$ cat src/rtl/pipeline_ex_unit.sv
// pipeline_ex_unit: execute stage with a registered EX/MEM output slot.
// Accepts one decoded operation per valid/ready handshake. It computes the
// ALU result, zero flag, branch target (pc+imm) and pc+4. Results are held
// in an output slot until downstream consumes them.
// Optional iterative MUL/MULHU/DIVU/REMU unit: define EX_MULDIV_EN.
// Without EX_MULDIV_EN, ops 16-19 are reported illegal in one cycle.
//
// Ports:
//   clk, rst                  clock, synchronous active-high reset
//   flush                     kill held result and any in-flight multi-cycle op
//   in_valid / in_ready       input handshake
//   pc_in, rs1_in, rs2_in,
//   imm_in, alusrc_b_in,
//   op_in                     decoded operation
//   out_valid / out_ready     output slot handshake
//   alu_out, zero_out,
//   pc_tgt_out, pc4_out,
//   rs2_out, illegal_out      output slot fields
module pipeline_ex_unit #(
  parameter int unsigned XLEN = 32
) (
  input  logic            clk,
  input  logic            rst,
  input  logic            flush,
  input  logic            in_valid,
  output logic            in_ready,
  input  logic [XLEN-1:0] pc_in,
  input  logic [XLEN-1:0] rs1_in,
  input  logic [XLEN-1:0] rs2_in,
  input  logic [XLEN-1:0] imm_in,
  input  logic            alusrc_b_in,
  input  logic [4:0]      op_in,
  output logic            out_valid,
  input  logic            out_ready,
  output logic [XLEN-1:0] alu_out,
  output logic            zero_out,
  output logic [XLEN-1:0] pc_tgt_out,
  output logic [XLEN-1:0] pc4_out,
  output logic [XLEN-1:0] rs2_out,
  output logic            illegal_out
);

  localparam int unsigned SHW = $clog2(XLEN);

  localparam logic [4:0] OP_ADD   = 5'd0;
  localparam logic [4:0] OP_SUB   = 5'd1;
  localparam logic [4:0] OP_AND   = 5'd2;
  localparam logic [4:0] OP_OR    = 5'd3;
  localparam logic [4:0] OP_XOR   = 5'd4;
  localparam logic [4:0] OP_SLL   = 5'd5;
  localparam logic [4:0] OP_SRL   = 5'd6;
  localparam logic [4:0] OP_SRA   = 5'd7;
  localparam logic [4:0] OP_SLT   = 5'd8;
  localparam logic [4:0] OP_SLTU  = 5'd9;
  localparam logic [4:0] OP_MUL   = 5'd16;
  localparam logic [4:0] OP_MULHU = 5'd17;
  localparam logic [4:0] OP_DIVU  = 5'd18;
  localparam logic [4:0] OP_REMU  = 5'd19;

  logic [XLEN-1:0] op_b;
  logic [XLEN-1:0] alu_c;
  logic [XLEN-1:0] pc_tgt_c;
  logic [XLEN-1:0] pc4_c;
  logic            illegal_c;
  logic            is_md_c;
  logic            slot_free;
  logic            accept;
  logic            load_single;

  // Single-cycle ALU and operation classification.
  always_comb begin
    op_b      = alusrc_b_in ? imm_in : rs2_in;
    alu_c     = '0;
    illegal_c = 1'b0;
    is_md_c   = 1'b0;
    case (op_in)
      OP_ADD:  alu_c = rs1_in + op_b;
      OP_SUB:  alu_c = rs1_in - op_b;
      OP_AND:  alu_c = rs1_in & op_b;
      OP_OR:   alu_c = rs1_in | op_b;
      OP_XOR:  alu_c = rs1_in ^ op_b;
      OP_SLL:  alu_c = rs1_in << op_b[SHW-1:0];
      OP_SRL:  alu_c = rs1_in >> op_b[SHW-1:0];
      OP_SRA:  alu_c = XLEN'($signed(rs1_in) >>> op_b[SHW-1:0]);
      OP_SLT:  alu_c = XLEN'($signed(rs1_in) < $signed(op_b));
      OP_SLTU: alu_c = XLEN'(rs1_in < op_b);
      OP_MUL, OP_MULHU, OP_DIVU, OP_REMU: begin
`ifdef EX_MULDIV_EN
        is_md_c   = 1'b1;
`else
        illegal_c = 1'b1;
`endif
      end
      default: illegal_c = 1'b1;
    endcase
  end

  assign pc_tgt_c  = pc_in + imm_in;
  assign pc4_c     = pc_in + XLEN'(4);
  assign slot_free = !out_valid || out_ready;

`ifdef EX_MULDIV_EN
  localparam int unsigned CW = $clog2(XLEN + 1);

  typedef enum logic {
    S_IDLE = 1'b0,
    S_BUSY = 1'b1
  } state_t;

  state_t          state_q;
  state_t          state_d;
  logic [CW-1:0]   cnt_q;
  logic [XLEN-1:0] md_a_q;    // multiplicand or divisor
  logic [XLEN-1:0] md_hi_q;   // product high / partial remainder
  logic [XLEN-1:0] md_lo_q;   // multiplier->product low / dividend->quotient
  logic [1:0]      md_op_q;   // [1]: divide, [0]: take high/remainder half
  logic [XLEN-1:0] pend_pc_tgt_q;
  logic [XLEN-1:0] pend_pc4_q;
  logic [XLEN-1:0] pend_rs2_q;
  logic            md_start;
  logic            md_step;
  logic            md_done;
  logic [XLEN:0]   mul_sum;
  logic [XLEN:0]   div_shift;
  logic [XLEN:0]   div_diff;
  logic [XLEN-1:0] step_hi;
  logic [XLEN-1:0] step_lo;
  logic [XLEN-1:0] md_res;

  assign in_ready = (state_q == S_IDLE) && slot_free && !flush;
  assign md_start = accept && is_md_c;

  // FSM state register.
  always_ff @(posedge clk) begin
    if (rst) state_q <= S_IDLE;
    else     state_q <= state_d;
  end

  // FSM next state; flush aborts a running operation.
  always_comb begin
    state_d = state_q;
    case (state_q)
      S_IDLE: if (md_start) state_d = S_BUSY;
      S_BUSY: if (flush || cnt_q == '0) state_d = S_IDLE;
      default: state_d = S_IDLE;
    endcase
  end

  // FSM outputs: iterate while the counter runs, complete when it hits zero.
  always_comb begin
    md_step = 1'b0;
    md_done = 1'b0;
    if (state_q == S_BUSY && !flush) begin
      if (cnt_q != '0) md_step = 1'b1;
      else             md_done = 1'b1;
    end
  end

  // One radix-2 step: shift-add multiply or restoring divide.
  always_comb begin
    mul_sum   = {1'b0, md_hi_q} + (md_lo_q[0] ? {1'b0, md_a_q} : '0);
    div_shift = {md_hi_q, md_lo_q[XLEN-1]};
    div_diff  = div_shift - {1'b0, md_a_q};
    if (!md_op_q[1]) begin
      step_hi = mul_sum[XLEN:1];
      step_lo = {mul_sum[0], md_lo_q[XLEN-1:1]};
    end else if (!div_diff[XLEN]) begin
      step_hi = div_diff[XLEN-1:0];
      step_lo = {md_lo_q[XLEN-2:0], 1'b1};
    end else begin
      step_hi = div_shift[XLEN-1:0];
      step_lo = {md_lo_q[XLEN-2:0], 1'b0};
    end
  end

  // Zero divisor naturally yields all-ones quotient and remainder = dividend.
  assign md_res = md_op_q[0] ? md_hi_q : md_lo_q;

  // Multi-cycle operand/accumulator registers and held side fields.
  always_ff @(posedge clk) begin
    if (rst) begin
      cnt_q         <= '0;
      md_a_q        <= '0;
      md_hi_q       <= '0;
      md_lo_q       <= '0;
      md_op_q       <= '0;
      pend_pc_tgt_q <= '0;
      pend_pc4_q    <= '0;
      pend_rs2_q    <= '0;
    end else if (md_start) begin
      cnt_q         <= CW'(XLEN);
      md_a_q        <= op_in[1] ? op_b : rs1_in;
      md_lo_q       <= op_in[1] ? rs1_in : op_b;
      md_hi_q       <= '0;
      md_op_q       <= op_in[1:0];
      pend_pc_tgt_q <= pc_tgt_c;
      pend_pc4_q    <= pc4_c;
      pend_rs2_q    <= rs2_in;
    end else if (md_step) begin
      cnt_q   <= cnt_q - CW'(1);
      md_hi_q <= step_hi;
      md_lo_q <= step_lo;
    end
  end
`else
  assign in_ready = slot_free && !flush;
`endif

  assign accept      = in_valid && in_ready;
  assign load_single = accept && !is_md_c;

  // Output slot: reset > flush > load > consume.
  always_ff @(posedge clk) begin
    if (rst) begin
      out_valid   <= 1'b0;
      alu_out     <= '0;
      zero_out    <= 1'b1;
      pc_tgt_out  <= '0;
      pc4_out     <= '0;
      rs2_out     <= '0;
      illegal_out <= 1'b0;
    end else if (flush) begin
      out_valid <= 1'b0;
    end else if (load_single) begin
      out_valid   <= 1'b1;
      alu_out     <= alu_c;
      zero_out    <= (alu_c == '0);
      pc_tgt_out  <= pc_tgt_c;
      pc4_out     <= pc4_c;
      rs2_out     <= rs2_in;
      illegal_out <= illegal_c;
`ifdef EX_MULDIV_EN
    end else if (md_done) begin
      out_valid   <= 1'b1;
      alu_out     <= md_res;
      zero_out    <= (md_res == '0);
      pc_tgt_out  <= pend_pc_tgt_q;
      pc4_out     <= pend_pc4_q;
      rs2_out     <= pend_rs2_q;
      illegal_out <= 1'b0;
`endif
    end else if (out_ready) begin
      out_valid <= 1'b0;
    end
  end

endmodule
$ cat config.mk
export PLATFORM = ihp-sg13g2
export DESIGN_NAME = pipeline_ex_unit
export DESIGN_NICKNAME = d
export VERILOG_FILES = /design/src/rtl/pipeline_ex_unit.sv
export SDC_FILE = /design/constraint.sdc
export NUM_CORES = 1
export LEC_CHECK = 0
export BUFFER_PORTS_ARGS = -buffer_cell sg13g2_buf_2
export CAP_MARGIN = 20
export CORE_MARGIN = 25
export CORE_UTILIZATION = 30
export CTS_CLUSTER_DIAMETER = 100
export DETAILED_ROUTE_END_ITERATION = 6
export PLACE_DENSITY_LB_ADDON = 0.12
export SLEW_MARGIN = 10
export SYNTH_ARGS = -nofsm -noshare
export SYNTH_HDL_FRONTEND = slang
export SYNTH_SLANG_ARGS = --single-unit
$ cat constraint.sdc
create_clock -name clk -period 3.49 [get_ports clk]
set_input_delay 0.1745 -clock clk [delete_from_list [all_inputs] [get_ports clk]]
set_output_delay 0.1745 -clock clk [all_outputs]
set_load 0.05 [all_outputs]
# ---- Yosys cells after proc, flatten, opt, wreduce, memory -nomap -nowiden
# Index checks and enable logic that the tools add are counted.
dict set report op_classes {
  eq_ne 9
  mux 5
  shifts 3
  n_bitwise 4
  magnitude_cmp 2
  reduce_logical 11
  addsub 4
}
# operator n
set op_table {}
lappend op_table {{32-bit case mux with 10 select lines} 1}
lappend op_table {{32-bit adder} 2}
lappend op_table {{32-bit less-than comparator} 2}
lappend op_table {{32-bit by 3-bit adder with 32-bit output, second input constant} 1}
lappend op_table {{32-bit AND} 1}
lappend op_table {{32-bit zero test} 1}
lappend op_table {{32-bit two-way mux} 1}
lappend op_table {{32-bit bitwise OR} 1}
lappend op_table {{32-bit by 5-bit left shift with 32-bit output} 1}
lappend op_table {{32-bit by 5-bit >> shifter with 32-bit output} 1}
lappend op_table {{32-bit by 5-bit >>> shifter with 32-bit output} 1}
lappend op_table {{32-bit subtractor} 1}
lappend op_table {{32-bit XOR} 1}
lappend op_table {{5-bit by 3-bit == test with 1-bit output, second input constant} 4}
lappend op_table {{5-bit by 2-bit == test with 1-bit output, second input constant} 2}
lappend op_table {{5-bit by 4-bit == test with 1-bit output, second input constant} 2}
lappend op_table {{10-bit OR reduction} 1}
lappend op_table {{5-bit by 1-bit == test with 1-bit output, second input constant} 1}
lappend op_table {{5-bit zero test} 1}
lappend op_table {{1-bit two-way mux} 3}
lappend op_table {{1-bit logical AND} 2}
lappend op_table {{1-bit zero test} 2}
lappend op_table {{2-bit AND reduction} 1}
lappend op_table {{2-bit nonzero test} 1}
lappend op_table {{3 further kinds} 3}
dict set report word_totals {
  output_inout_bits 132
  word_cells 45
  reg_bits 131
  input_bits 139
}

# ---- Depth between registers and ports, before layout
# Gate-level depths: netlist (run 1).
dict set report depth {
  ltp_word 5
  ltp_mapped 25
  mapped_depth_nobuf 16
}

# ---- Worst setup path after synthesis (run 1)
# Ideal clock, no wire load.
dict set report synth_path {
  path_type {input to register}
  startpoint {input alusrc_b_in}
  endpoint {register zero_out}
  setup_ps 129
  n_path_buf 5
  arrival_time_ps 2691
  required_time_ps 3361
  path_slack_ps 670
  cell_stages 19
  path_cell_list {buf_8 > mux2_1 > buf_4 > buf_2 > buf_2 > buf_2 > mux4_1 > mux2_1 > a221oi_1 > a21oi_1 > nand2b_1 > nor2_1 > and4_1 > and4_1 > nand4_1 > nor4_1 > and4_1 > nand4_1 > o21ai_1}
}
dict set report synth_via {
  elab_chain_cells 4
  word_cells_on_any_way 13
  cone_classes {2 x add/sub; 2 x order compare; 3 x shift; 2 x mux; 3 x bitwise; 1 x reduce/logical}
}
# item line
set synth_rtl {}
lappend synth_rtl {{start: declaration} 31} ;# input logic alusrc_b_in,
lappend synth_rtl {{32-bit two-way mux *} 72} ;# op_b = alusrc_b_in ? imm_in : rs2_in;
lappend synth_rtl {{32-bit subtractor, or another cell as far along} 78} ;# OP_SUB: alu_c = rs1_in - op_b;
lappend synth_rtl {{32-bit case mux with 10 select lines *} 76} ;# case (op_in)
lappend synth_rtl {{32-bit zero test *} 227} ;# zero_out <= (alu_c == '0);
lappend synth_rtl {{end signal: assignment} 227}
lappend synth_rtl {{end: declaration} 36} ;# output logic zero_out,
# Mark *: on every way between the ends. The rest lies on a longest branch, timed or not.
# A chain may end at the register's enable or synchronous reset.

# ---- Worst setup path after layout (run 1)
# Ends and elaborated chain as after synthesis.

==> flow_summary.toml, run 1 <==
[synthesis]
yosysSeqAreaShare = 0.2039
yosysWarnings = 1
postSynthCellCount = 2554
synth_seq_cells = 131
netlist_area_um2 = 31480
synth_area_leader_cell = "dfrbpq_1"
synth_cell_types = 42
synth-main-ff-cell = "dfrbpq_1"
synth_top_area_frac = 0.2039
synthTopCellsByArea = "dfrbpq_1 (20%), mux2_1 (7.7%), a21oi_1 (7.7%)"
syn_avg_cell_area_um2 = 12.33

[power]
p_leak_uw = 4.341
power.density_nw_per_um2 = 185.2
vdd_drop_max_uv = 5469

[worst_setup_path]
cp.arrival_ns = 3.58
crit_required_ns = 3.66
worstSetupEndpointType = "register"
path_max_fanout = 8
critPathLaunchType = "primary input"
critical_path_class = "in2reg"

[clocking]
cts_root_buf = "buf_16"
clk_latency_ns = 0.30
htree_levels = 5
cts.clk_slew.worst_paths_ns = 0.02
cts_buffers = 49
numClockSinks = 131
cts.path.max_buffers = 3
cts_tree = "done"
cts_setup_buffers = 0

[floorplan]
ios = 271
die_h_um = 373.9
placementRows = 85
taps = 0
die_w_um = 373.9
core_area_um2 = 103800
die-area_um2 = 139800
start_util = 0.3033

[finish]
n_fill_cell = 7078
layout-drive-gt1-share = 0.1332
multi_input_area_um2 = 21000
layout.cells.non_filler = 3040
seqCellArea_um2 = 6418
nets = 3178
num_antenna_cells = 0
areaGrowthSynthToFinish_pct = 16.48

[placement]
dp.cells = 2967
routabilityCongestion = 0.5751
io_buffers = 270
place.detailed.hpwl_um = 95510

[drt]
route.metal3.wl_um = 50710
drt_iter0_drc = 1231
dr.pass1.iters = 5
drc = 0
wl_um = 111200
dr_total_vias = 19840
vias_per_cell = 6.526
antenna_left = 0
dr_wl_metal4_um = 4434
avgRoutedWirePerCell_um = 36.60
wl_metal2_um = 55990

[sta]
fin_setup_tns_ns = 0
tightest_slew_ns = 0.6734
rsz0062_at_grt = "false"
min_period_ns = 3.409
clock.fmax_mhz = 293.4
slew_headroom = 0.7314
fanout_violations = 1
hold_viol_final = 0
fin_crit_sh = 0.9767
slew_viol_final = 0
skew_ns = 0.01315
setup_viol = 0
whs_ns = 0.07561

[global_route]
gr-usage-all-layers = 0.1005
first_global_vias = 19840
grt-ovfl-total = 0
antenna_found_initial = 0
grt_pass1_wl_um = 157700
grt_max_degree = 17

[worst_hold_path]
worst_hold_path_type = "in2reg"

[run_status]
status = "finished, violations left"
violations = "fanout limit"

[job]
maxCapViolations = 0
==> through the flow <==
step / setup WS (ns) / total power [uW] / util / area (um^2)
3_3_place_gp: -0.3057 / 3986 / 0.3283 / 34080
4_1_cts: 0.1037 / 6802 / 0.3532 / 36660
3_5_place_dp: -0.3059 / 3990 / 0.3283 / 34080
5_1_grt: 0.0005795 / 7060 / 0.3533 / 36670
6_report: 0.08115 / 6789 / 0.3533 / 36670
2_1_floorplan: 0.6696 / 3488 / - / 32420
==> per-layer routing <==
metal,GRT usage,up-vias,part of all wire
Metal1,-,9759,-
Metal2,0.2390,9425,0.50
Metal5,0,-,0.0011
Metal3,0.1665,640,0.46
Metal4,0.003486,16,0.040
==> cell type report <==
| cell class | count | share of cell area |
|---|---|---|
| Clock inverter | 3 | 0.0004453 |
| Timing Repair Buffer | 655 | 0.1537 |
| Tie cell | 131 | 0.02593 |
| Inverter | 77 | 0.01163 |
| Clock buffer | 49 | 0.06061 |
| Multi-Input combinational cell | 1994 | 0.5727 |
| Sequential cell | 131 | 0.1750 |
==> repair_timing <==
action	CTS	global route
hold buffers	21	0
resized for setup	0	1
setup endpoints to repair	0	1
endpoints found under the hold margin	18	0
==> power breakdown <==
group / internal (uW) / switching, uW
clock network: 2030 / 736
logic: 692 / 1160
registers: 2140 / 29.6
total: 4860 / 1920
==> final timing paths <==
check | start | end | slack [ns] | cells after the start
hold / removal | rs2_in[7] | rs2_out[7]$_SDFFE_PP0P_ | 0.08 | 3
setup reg to reg | out_valid$_SDFFE_PP0P_ | zero_out$_SDFFE_PP1P_ | 0.90 | 15
setup / recovery | alusrc_b_in | zero_out$_SDFFE_PP1P_ | 0.08 | 21
hold reg to reg | pc_tgt_out[25]$_SDFFE_PP0P_ | pc_tgt_out[25]$_SDFFE_PP0P_ | 0.29 | 2
==> synthesized netlist by cell type, drive strengths merged, types with 30 or more instances <==
| cell | count |
|---|---|
| or2 | 34 |
| nor3 | 105 |
| nand3 | 69 |
| a221oi | 83 |
| nand2 | 274 |
| nor2b | 40 |
| and2 | 61 |
| buf | 351 |
| mux4 | 30 |
| xor2 | 41 |
| mux2 | 135 |
| o21ai | 225 |
| a22oi | 44 |
| inv | 77 |
| dfrbpq | 131 |
| xnor2 | 90 |
| nor2 | 323 |
| a21oi | 275 |
==> state kept, by name, indices dropped and copies added, names as in the netlist <==
signal	cells
alu_out	32
pc4_out	32
pc_tgt_out	32
rs2_out	32
illegal_out	1
out_valid	1
zero_out	1
==> cells in the final DEF (no fill, tap or decap), types with 21 or more instances in the layout <==
cell / netlist / routed
dfrbpq_1: 131 / 131
nor3_1: 103 / 103
o21ai_1: 225 / 225
a21o_1: 28 / 28
buf_2: 63 / 310
a221oi_1: 83 / 83
mux4_1: 30 / 30
mux2_1: 134 / 134
dlygate4sd3_1: 0 / 21
buf_16: 8 / 49
tiehi: 1 / 131
nand4_1: 22 / 22
a22oi_1: 44 / 44
and2_1: 61 / 61
xor2_1: 41 / 41
xnor2_1: 90 / 90
a21oi_1: 266 / 266
nand2b_1: 28 / 28
nor2b_1: 40 / 40
nor2_1: 316 / 316
nand3_1: 69 / 69
inv_1: 75 / 78
or2_1: 30 / 30
nand2_1: 273 / 273
buf_1: 226 / 315
==> worst max-delay path, cell delays in order <==
cell      delay, ns
buf_2          0.12
buf_1          0.18
nor2b_1        0.07
a21oi_2        0.14
buf_1          0.26
buf_1          0.16
mux2_1         0.19
a22oi_1        0.25
a221oi_1       0.28
nand2_1        0.09
nand3_1        0.20
nor2b_1        0.09
and4_1         0.21
and4_1         0.17
nand4_1        0.11
buf_2          0.14
nor4_2         0.20
buf_2          0.14
and4_1         0.16
nand4_1        0.12
o21ai_1        0.10
==> kinds of logic after synthesis <==
family,Yosys count,synth area share
AND/OR/NAND/NOR,1043,0.2817
AO/OA/AOI/OAI,655,0.2104
buffers and inverters,428,0.1292
multiplexers,165,0.1142
XOR/XNOR,131,0.06041
flip-flops,131,0.2039
other,1,0.0002306
Power figures use the tool's default switching activity.
==> inputs of run 2 (changes only) <==
--- a/config.mk
+++ b/config.mk
@@ -8,7 +8,7 @@
 export BUFFER_PORTS_ARGS = -buffer_cell sg13g2_buf_2
 export CAP_MARGIN = 20
 export CORE_MARGIN = 25
-export CORE_UTILIZATION = 30
+export CORE_UTILIZATION = 61
 export CTS_CLUSTER_DIAMETER = 100
 export DETAILED_ROUTE_END_ITERATION = 6
 export PLACE_DENSITY_LB_ADDON = 0.12
==> run 2 against run 1 <==
Against the previous run: the flow still finishes with violations (fanout limit); first-iteration DRC count increased by 52%; maximum frequency increased by 1.2%; global-route usage increased by 5.2 points; critical path depth decreased by 1; sequential share of layout area increased by 0.72 points; register-to-register slack improved by 0.07 ns; cell count decreased by 2.7%; worst setup slack improved by 0.041 ns; clock power decreased by 30%; largest cell class unchanged.
==> flow_summary.toml, run 2 (same netlist as run 1, synthesis figures left out) <==
[run_status]
status = "finished, violations left"
violations = "fanout limit"

[floorplan]
placementRows = 59
taps = 0
die_h_um = 277.2
die_w_um = 277.2
start_util = 0.6230
ios = 271
die-area_um2 = 76820
core_area_um2 = 50530

[drt]
wl_um = 93040
route.metal3.wl_um = 40570
drt_iter0_drc = 1871
dr.pass1.iters = 5
wl_metal2_um = 42360
dr_total_vias = 20350
avgRoutedWirePerCell_um = 31.46
antenna_left = 0
vias_per_cell = 6.883
dr_wl_metal4_um = 9047
drc = 0

[worst_setup_path]
cp.arrival_ns = 3.61
worstSetupEndpointType = "register"
critical_path_class = "in2reg"
path_delay_family = "simple AND/OR/NAND/NOR gates"
reg2reg_to = "zero_out$_SDFFE_PP1P_"
crit_required_ns = 3.73
worstRegToRegCells = 13
r2r-start = "out_valid$_SDFFE_PP0P_"
path_max_fanout = 8
critPathSlowestCell = "dlygate4sd3_1"
max_stage_delay_ns = 0.36
critPathLaunchType = "primary input"
r2r_slack_ns = 0.97
cp.buffers_inverters = 5
path_cells = "dlygate4sd3_1 > buf_2 > mux2_1 > buf_2 > buf_8 > buf_1 > mux4_1 > or2_1 > o21ai_1 > a221oi_1 > nand2_1 > nand3_1 > nor2b_1 > and4_1 > and4_1 > nand4_1 > nor4_1 > and4_1 > nand4_1 > o21ai_1"
crit_cells = 20
crit_path_frequent_cell = "and4_1"

[sta]
fin_crit_sh = 0.9651
min_period_ns = 3.368
tightest_slew_ns = 0.6740
clock.fmax_mhz = 296.9
setup_viol = 0
fin_ws_ns = 0.1218
skew_ns = 0.01108
fanout_violations = 1
rsz0062_at_grt = "false"
slew_viol_final = 0
fin_setup_tns_ns = 0
hold_viol_final = 0
whs_ns = 0.009768
slew_headroom = 0.7312

[power]
vdd_drop_max_uv = 5909
p_int_uw = 4152
comb_power_share = 0.300
p_leak_uw = 1.143
p_seq_frac = 0.369
swShare = 0.2931
p_switching_uw = 1722
power.density_nw_per_um2 = 166.8
clkPwrFrac = 0.331

[global_route]
antenna_found_initial = 0
gr-usage-all-layers = 0.1526
grt-ovfl-total = 0
grt_pass1_wl_um = 137300
first_global_vias = 19040
grt_max_degree = 17

[clocking]
cts_tree = "done"
cts_root_buf = "buf_8"
cts.clk_slew.worst_paths_ns = 0.03
htree_levels = 5
cts_buffers = 49
postCtsResizedCells = 0
numClockSinks = 131
clk_latency_ns = 0.37
cts.path.max_buffers = 3

[finish]
nets = 3095
num_antenna_cells = 0
mostFrequentLayoutCells = "nor2_1 (316), buf_2 (284), nand2_1 (273), a21oi_1 (266), buf_1 (263)"
layout-drive-gt1-share = 0.1265
areaGrowthSynthToFinish_pct = 11.90
final_common_cell = "nor2_1"
layout.cells.non_filler = 2957

[placement]
place.detailed.hpwl_um = 77660
io_buffers = 270
dp.cells = 2885
place_ws_ns = 0.08915
routabilityCongestion = 0.6607

[worst_hold_path]
min_to = "rs2_out[10]$_SDFFE_PP0P_"
holdPathStages = 3
min_from = "rs2_in[10]"
worst_hold_path_type = "in2reg"

[job]
maxCapViolations = 0
-- run 2: power groups by stage --
stage	logic (uW)	clock network, uW	registers [uW]
after floorplan	1180	0	2300
after global placement	1660	0	2180
after detailed placement	1690	0	2180
after CTS	1720	1950	2170
after global routing	1890	2030	2170
final	1760	1950	2170
-- run 2: worst max path at each step --
stage,startpoint,endpoint
finish,rs2_in[0],zero_out$_SDFFE_PP1P_
CTS,rs2_in[0],zero_out$_SDFFE_PP1P_
global route,rs2_in[0],zero_out$_SDFFE_PP1P_
detailed placement,alusrc_b_in,zero_out$_SDFFE_PP1P_
global placement,alusrc_b_in,zero_out$_SDFFE_PP1P_
floorplan,alusrc_b_in,zero_out$_SDFFE_PP1P_
-- run 2: metal layers --
metal   global-route usage  vias up  share of wire
Metal1                   -     9575              -
Metal2              0.3725     9399           0.46
Metal3              0.2397     1273           0.44
Metal4            0.009428      107          0.097
Metal5            0.002553        -          0.011
-- run 2: layout make-up --
cell class | instances | area [um^2]
Tie cell | 131 | 950.7
Clock inverter | 3 | 16.33
Timing Repair Buffer | 572 | 4921
Inverter | 77 | 426.4
Multi-Input combinational cell | 1994 | 20990
Clock buffer | 49 | 1504
Fill cell | 2650 | 15300
Sequential cell | 131 | 6418
-- run 2: timing repair --
action                                 4_1_cts  5_1_grt
endpoints found under the hold margin       19        0
hold buffers                                20        0
setup buffers                                0        0
-- run 2: metrics by stage --
| stage | area (um^2) | utilization | power (uW) |
|---|---|---|---|
| floorplan | 32420 | - | 3488 |
| global placement | 33380 | 0.6606 | 3840 |
| detailed placement | 33380 | 0.6606 | 3873 |
| CTS | 35220 | 0.6971 | 5831 |
| global route | 35220 | 0.6971 | 6088 |
| finish | 35220 | 0.6971 | 5875 |
-- run 2: tightest hold or removal path: stages --
cell,delay (ns)
buf_2,0.07
nand2_1,0.04
a21oi_1,0.05
==> inputs of run 3 (changes only) <==
--- a/config.mk
+++ b/config.mk
@@ -5,12 +5,11 @@
 export SDC_FILE = /design/constraint.sdc
 export NUM_CORES = 1
 export LEC_CHECK = 0
-export BUFFER_PORTS_ARGS = -buffer_cell sg13g2_buf_2
-export CAP_MARGIN = 20
 export CORE_MARGIN = 25
-export CORE_UTILIZATION = 61
+export CORE_UTILIZATION = 67
 export CTS_CLUSTER_DIAMETER = 100
 export DETAILED_ROUTE_END_ITERATION = 6
+export DONT_BUFFER_PORTS = 1
 export PLACE_DENSITY_LB_ADDON = 0.12
 export SLEW_MARGIN = 10
 export SYNTH_ARGS = -nofsm -noshare
==> run 3 against run 2 <==
Against the previous run: the run still ends with fanout limit unresolved; sequential share of layout area increased by 1.4 points; sequential cell count unchanged; clock power about the same; die area decreased by 7.4%; largest power group unchanged; total power decreased by 3.5%; cell count decreased by 11%; critical path depth decreased by 2.
==> flow_summary.toml, run 3 (same netlist as run 1, synthesis figures left out) <==
[power]
p_switching_uw = 1593
p_leak_uw = 0.9965
clkPwrFrac = 0.344
comb_power_share = 0.247
power.density_nw_per_um2 = 173.0
swShare = 0.2809
p_int_uw = 4077
p_seq_frac = 0.409
vdd_drop_max_uv = 3363

[sta]
fin_setup_tns_ns = 0
slew_viol_final = 0
clock.fmax_mhz = 325.2
fin_crit_sh = 0.8810
skew_ns = 0.01007
setup_viol = 0
tightest_slew_ns = 0.7018
min_period_ns = 3.075
rsz0062_at_grt = "false"
fanout_violations = 1
slew_headroom = 0.7201
hold_viol_final = 0

[placement]
place.detailed.hpwl_um = 73130
dp.cells = 2500
io_buffers = 0
routabilityCongestion = 0.6774

[global_route]
grt_max_degree = 103
gr-usage-all-layers = 0.1654
antenna_found_initial = 0
grt-ovfl-total = 0
grt_pass1_wl_um = 138100
first_global_vias = 18190

[drt]
avgRoutedWirePerCell_um = 35.67
wl_um = 94140
dr.pass1.iters = 6
drc = 0
highest_layer = "Metal5"
dr_total_vias = 19790
route.metal3.wl_um = 41030
antenna_left = 0
drt_iter0_drc = 2375
dr_wl_metal4_um = 10370
vias_per_cell = 7.498
wl_metal2_um = 41530

[worst_setup_path]
cp.arrival_ns = 3.32
critPathLaunchType = "primary input"
worstSetupEndpointType = "register"
path_max_fanout = 74
crit_required_ns = 3.73
critical_path_class = "in2reg"

[floorplan]
ios = 271
die-area_um2 = 71160
start_util = 0.6885
die_w_um = 266.8
die_h_um = 266.8
taps = 0
placementRows = 56
core_area_um2 = 45720

[finish]
layout-drive-gt1-share = 0.03335
layout.cells.non_filler = 2639
areaGrowthSynthToFinish_pct = 4.127
nets = 2777
final_common_cell = "nor2_1"
num_antenna_cells = 0
mostFrequentLayoutCells = "nor2_1 (316), nand2_1 (273), a21oi_1 (266), o21ai_1 (225), buf_1 (182)"
n_fill_cell = 2203

[clocking]
numClockSinks = 131
cts_hold_buf = 66
cts_root_buf = "buf_8"
cts.clk_slew.worst_paths_ns = 0.03
clk_latency_ns = 0.37
htree_levels = 5
postCtsResizedCells = 0
cts_setup_buffers = 0
cts.path.max_buffers = 3
cts_tree = "done"
cts_buffers = 49

[job]
maxCapViolations = 0

[run_status]
violations = "fanout limit"
status = "finished, violations left"

[worst_hold_path]
worst_hold_path_type = "in2reg"
==> run 3: critical path, stage by stage <==
cell     delay [ns]
mux2_1         0.25
buf_1          0.28
buf_1          0.31
mux4_1         0.35
a22oi_1        0.11
a21oi_1        0.08
o21ai_1        0.09
nor2_1         0.07
nor4_1         0.21
o21ai_1        0.13
nor2_1         0.08
and4_1         0.17
and4_1         0.16
nand4_1        0.16
nor4_1         0.25
and4_1         0.22
nand4_1        0.11
o21ai_1        0.10
==> run 3: final cells by class <==
type                    count  area [um^2]  share of cell area
multi-input cells        1994        20990              0.6403
flip-flops and latches    131         6418              0.1958
repair buffers            254         2475             0.07550
clock buffers              49         1504             0.04589
tie cells                 131        950.7             0.02900
inverters                  77        426.4             0.01301
clock inverters             3        16.33           0.0004982
==> run 3: power by group through the flow <==
stage / Combinational (uW) / Clock, uW / Sequential, uW
CTS: 1340 / 1940 / 2320
detailed placement: 1260 / 0 / 2340
global placement: 1230 / 0 / 2340
finish: 1400 / 1950 / 2320
global route: 1500 / 2020 / 2330
floorplan: 1180 / 0 / 2300
==> run 3: path summary, 6_finish.rpt <==
path / start / end / slack (ns) / depth (start not counted)
min: pc_in[28] / pc4_out[28]$_SDFFE_PP0P_ / 0.02 / 3
max reg2reg: out_valid$_SDFFE_PP0P_ / rs2_out[0]$_SDFFE_PP0P_ / 1.02 / 11
min reg2reg: pc_tgt_out[5]$_SDFFE_PP0P_ / pc_tgt_out[5]$_SDFFE_PP0P_ / 0.45 / 2
max: alusrc_b_in / zero_out$_SDFFE_PP1P_ / 0.42 / 18
==> run 3: routing by layer <==
layer	GRT usage	up-vias
Metal3	0.2568	1470
Metal5	0.005021	-
Metal2	0.3975	9259
Metal1	-	8946
Metal4	0.01756	112
==> run 3: per-stage QoR <==
stage / util / setup slack (ns) / total power [uW] / hold WS (ns) / cell area, um^2
after floorplan: - / 0.6696 / 3488 / 0.2332 / 32420
after global placement: 0.6562 / 0.1112 / 3570 / 0.2350 / 30000
after detailed placement: 0.6562 / 0.02235 / 3601 / 0.2383 / 30000
after CTS: 0.7130 / 0.4094 / 5602 / 0.001039 / 32600
after global routing: 0.7169 / 0.1855 / 5844 / 0.002290 / 32780
final: 0.7169 / 0.4153 / 5671 / 0.02293 / 32780
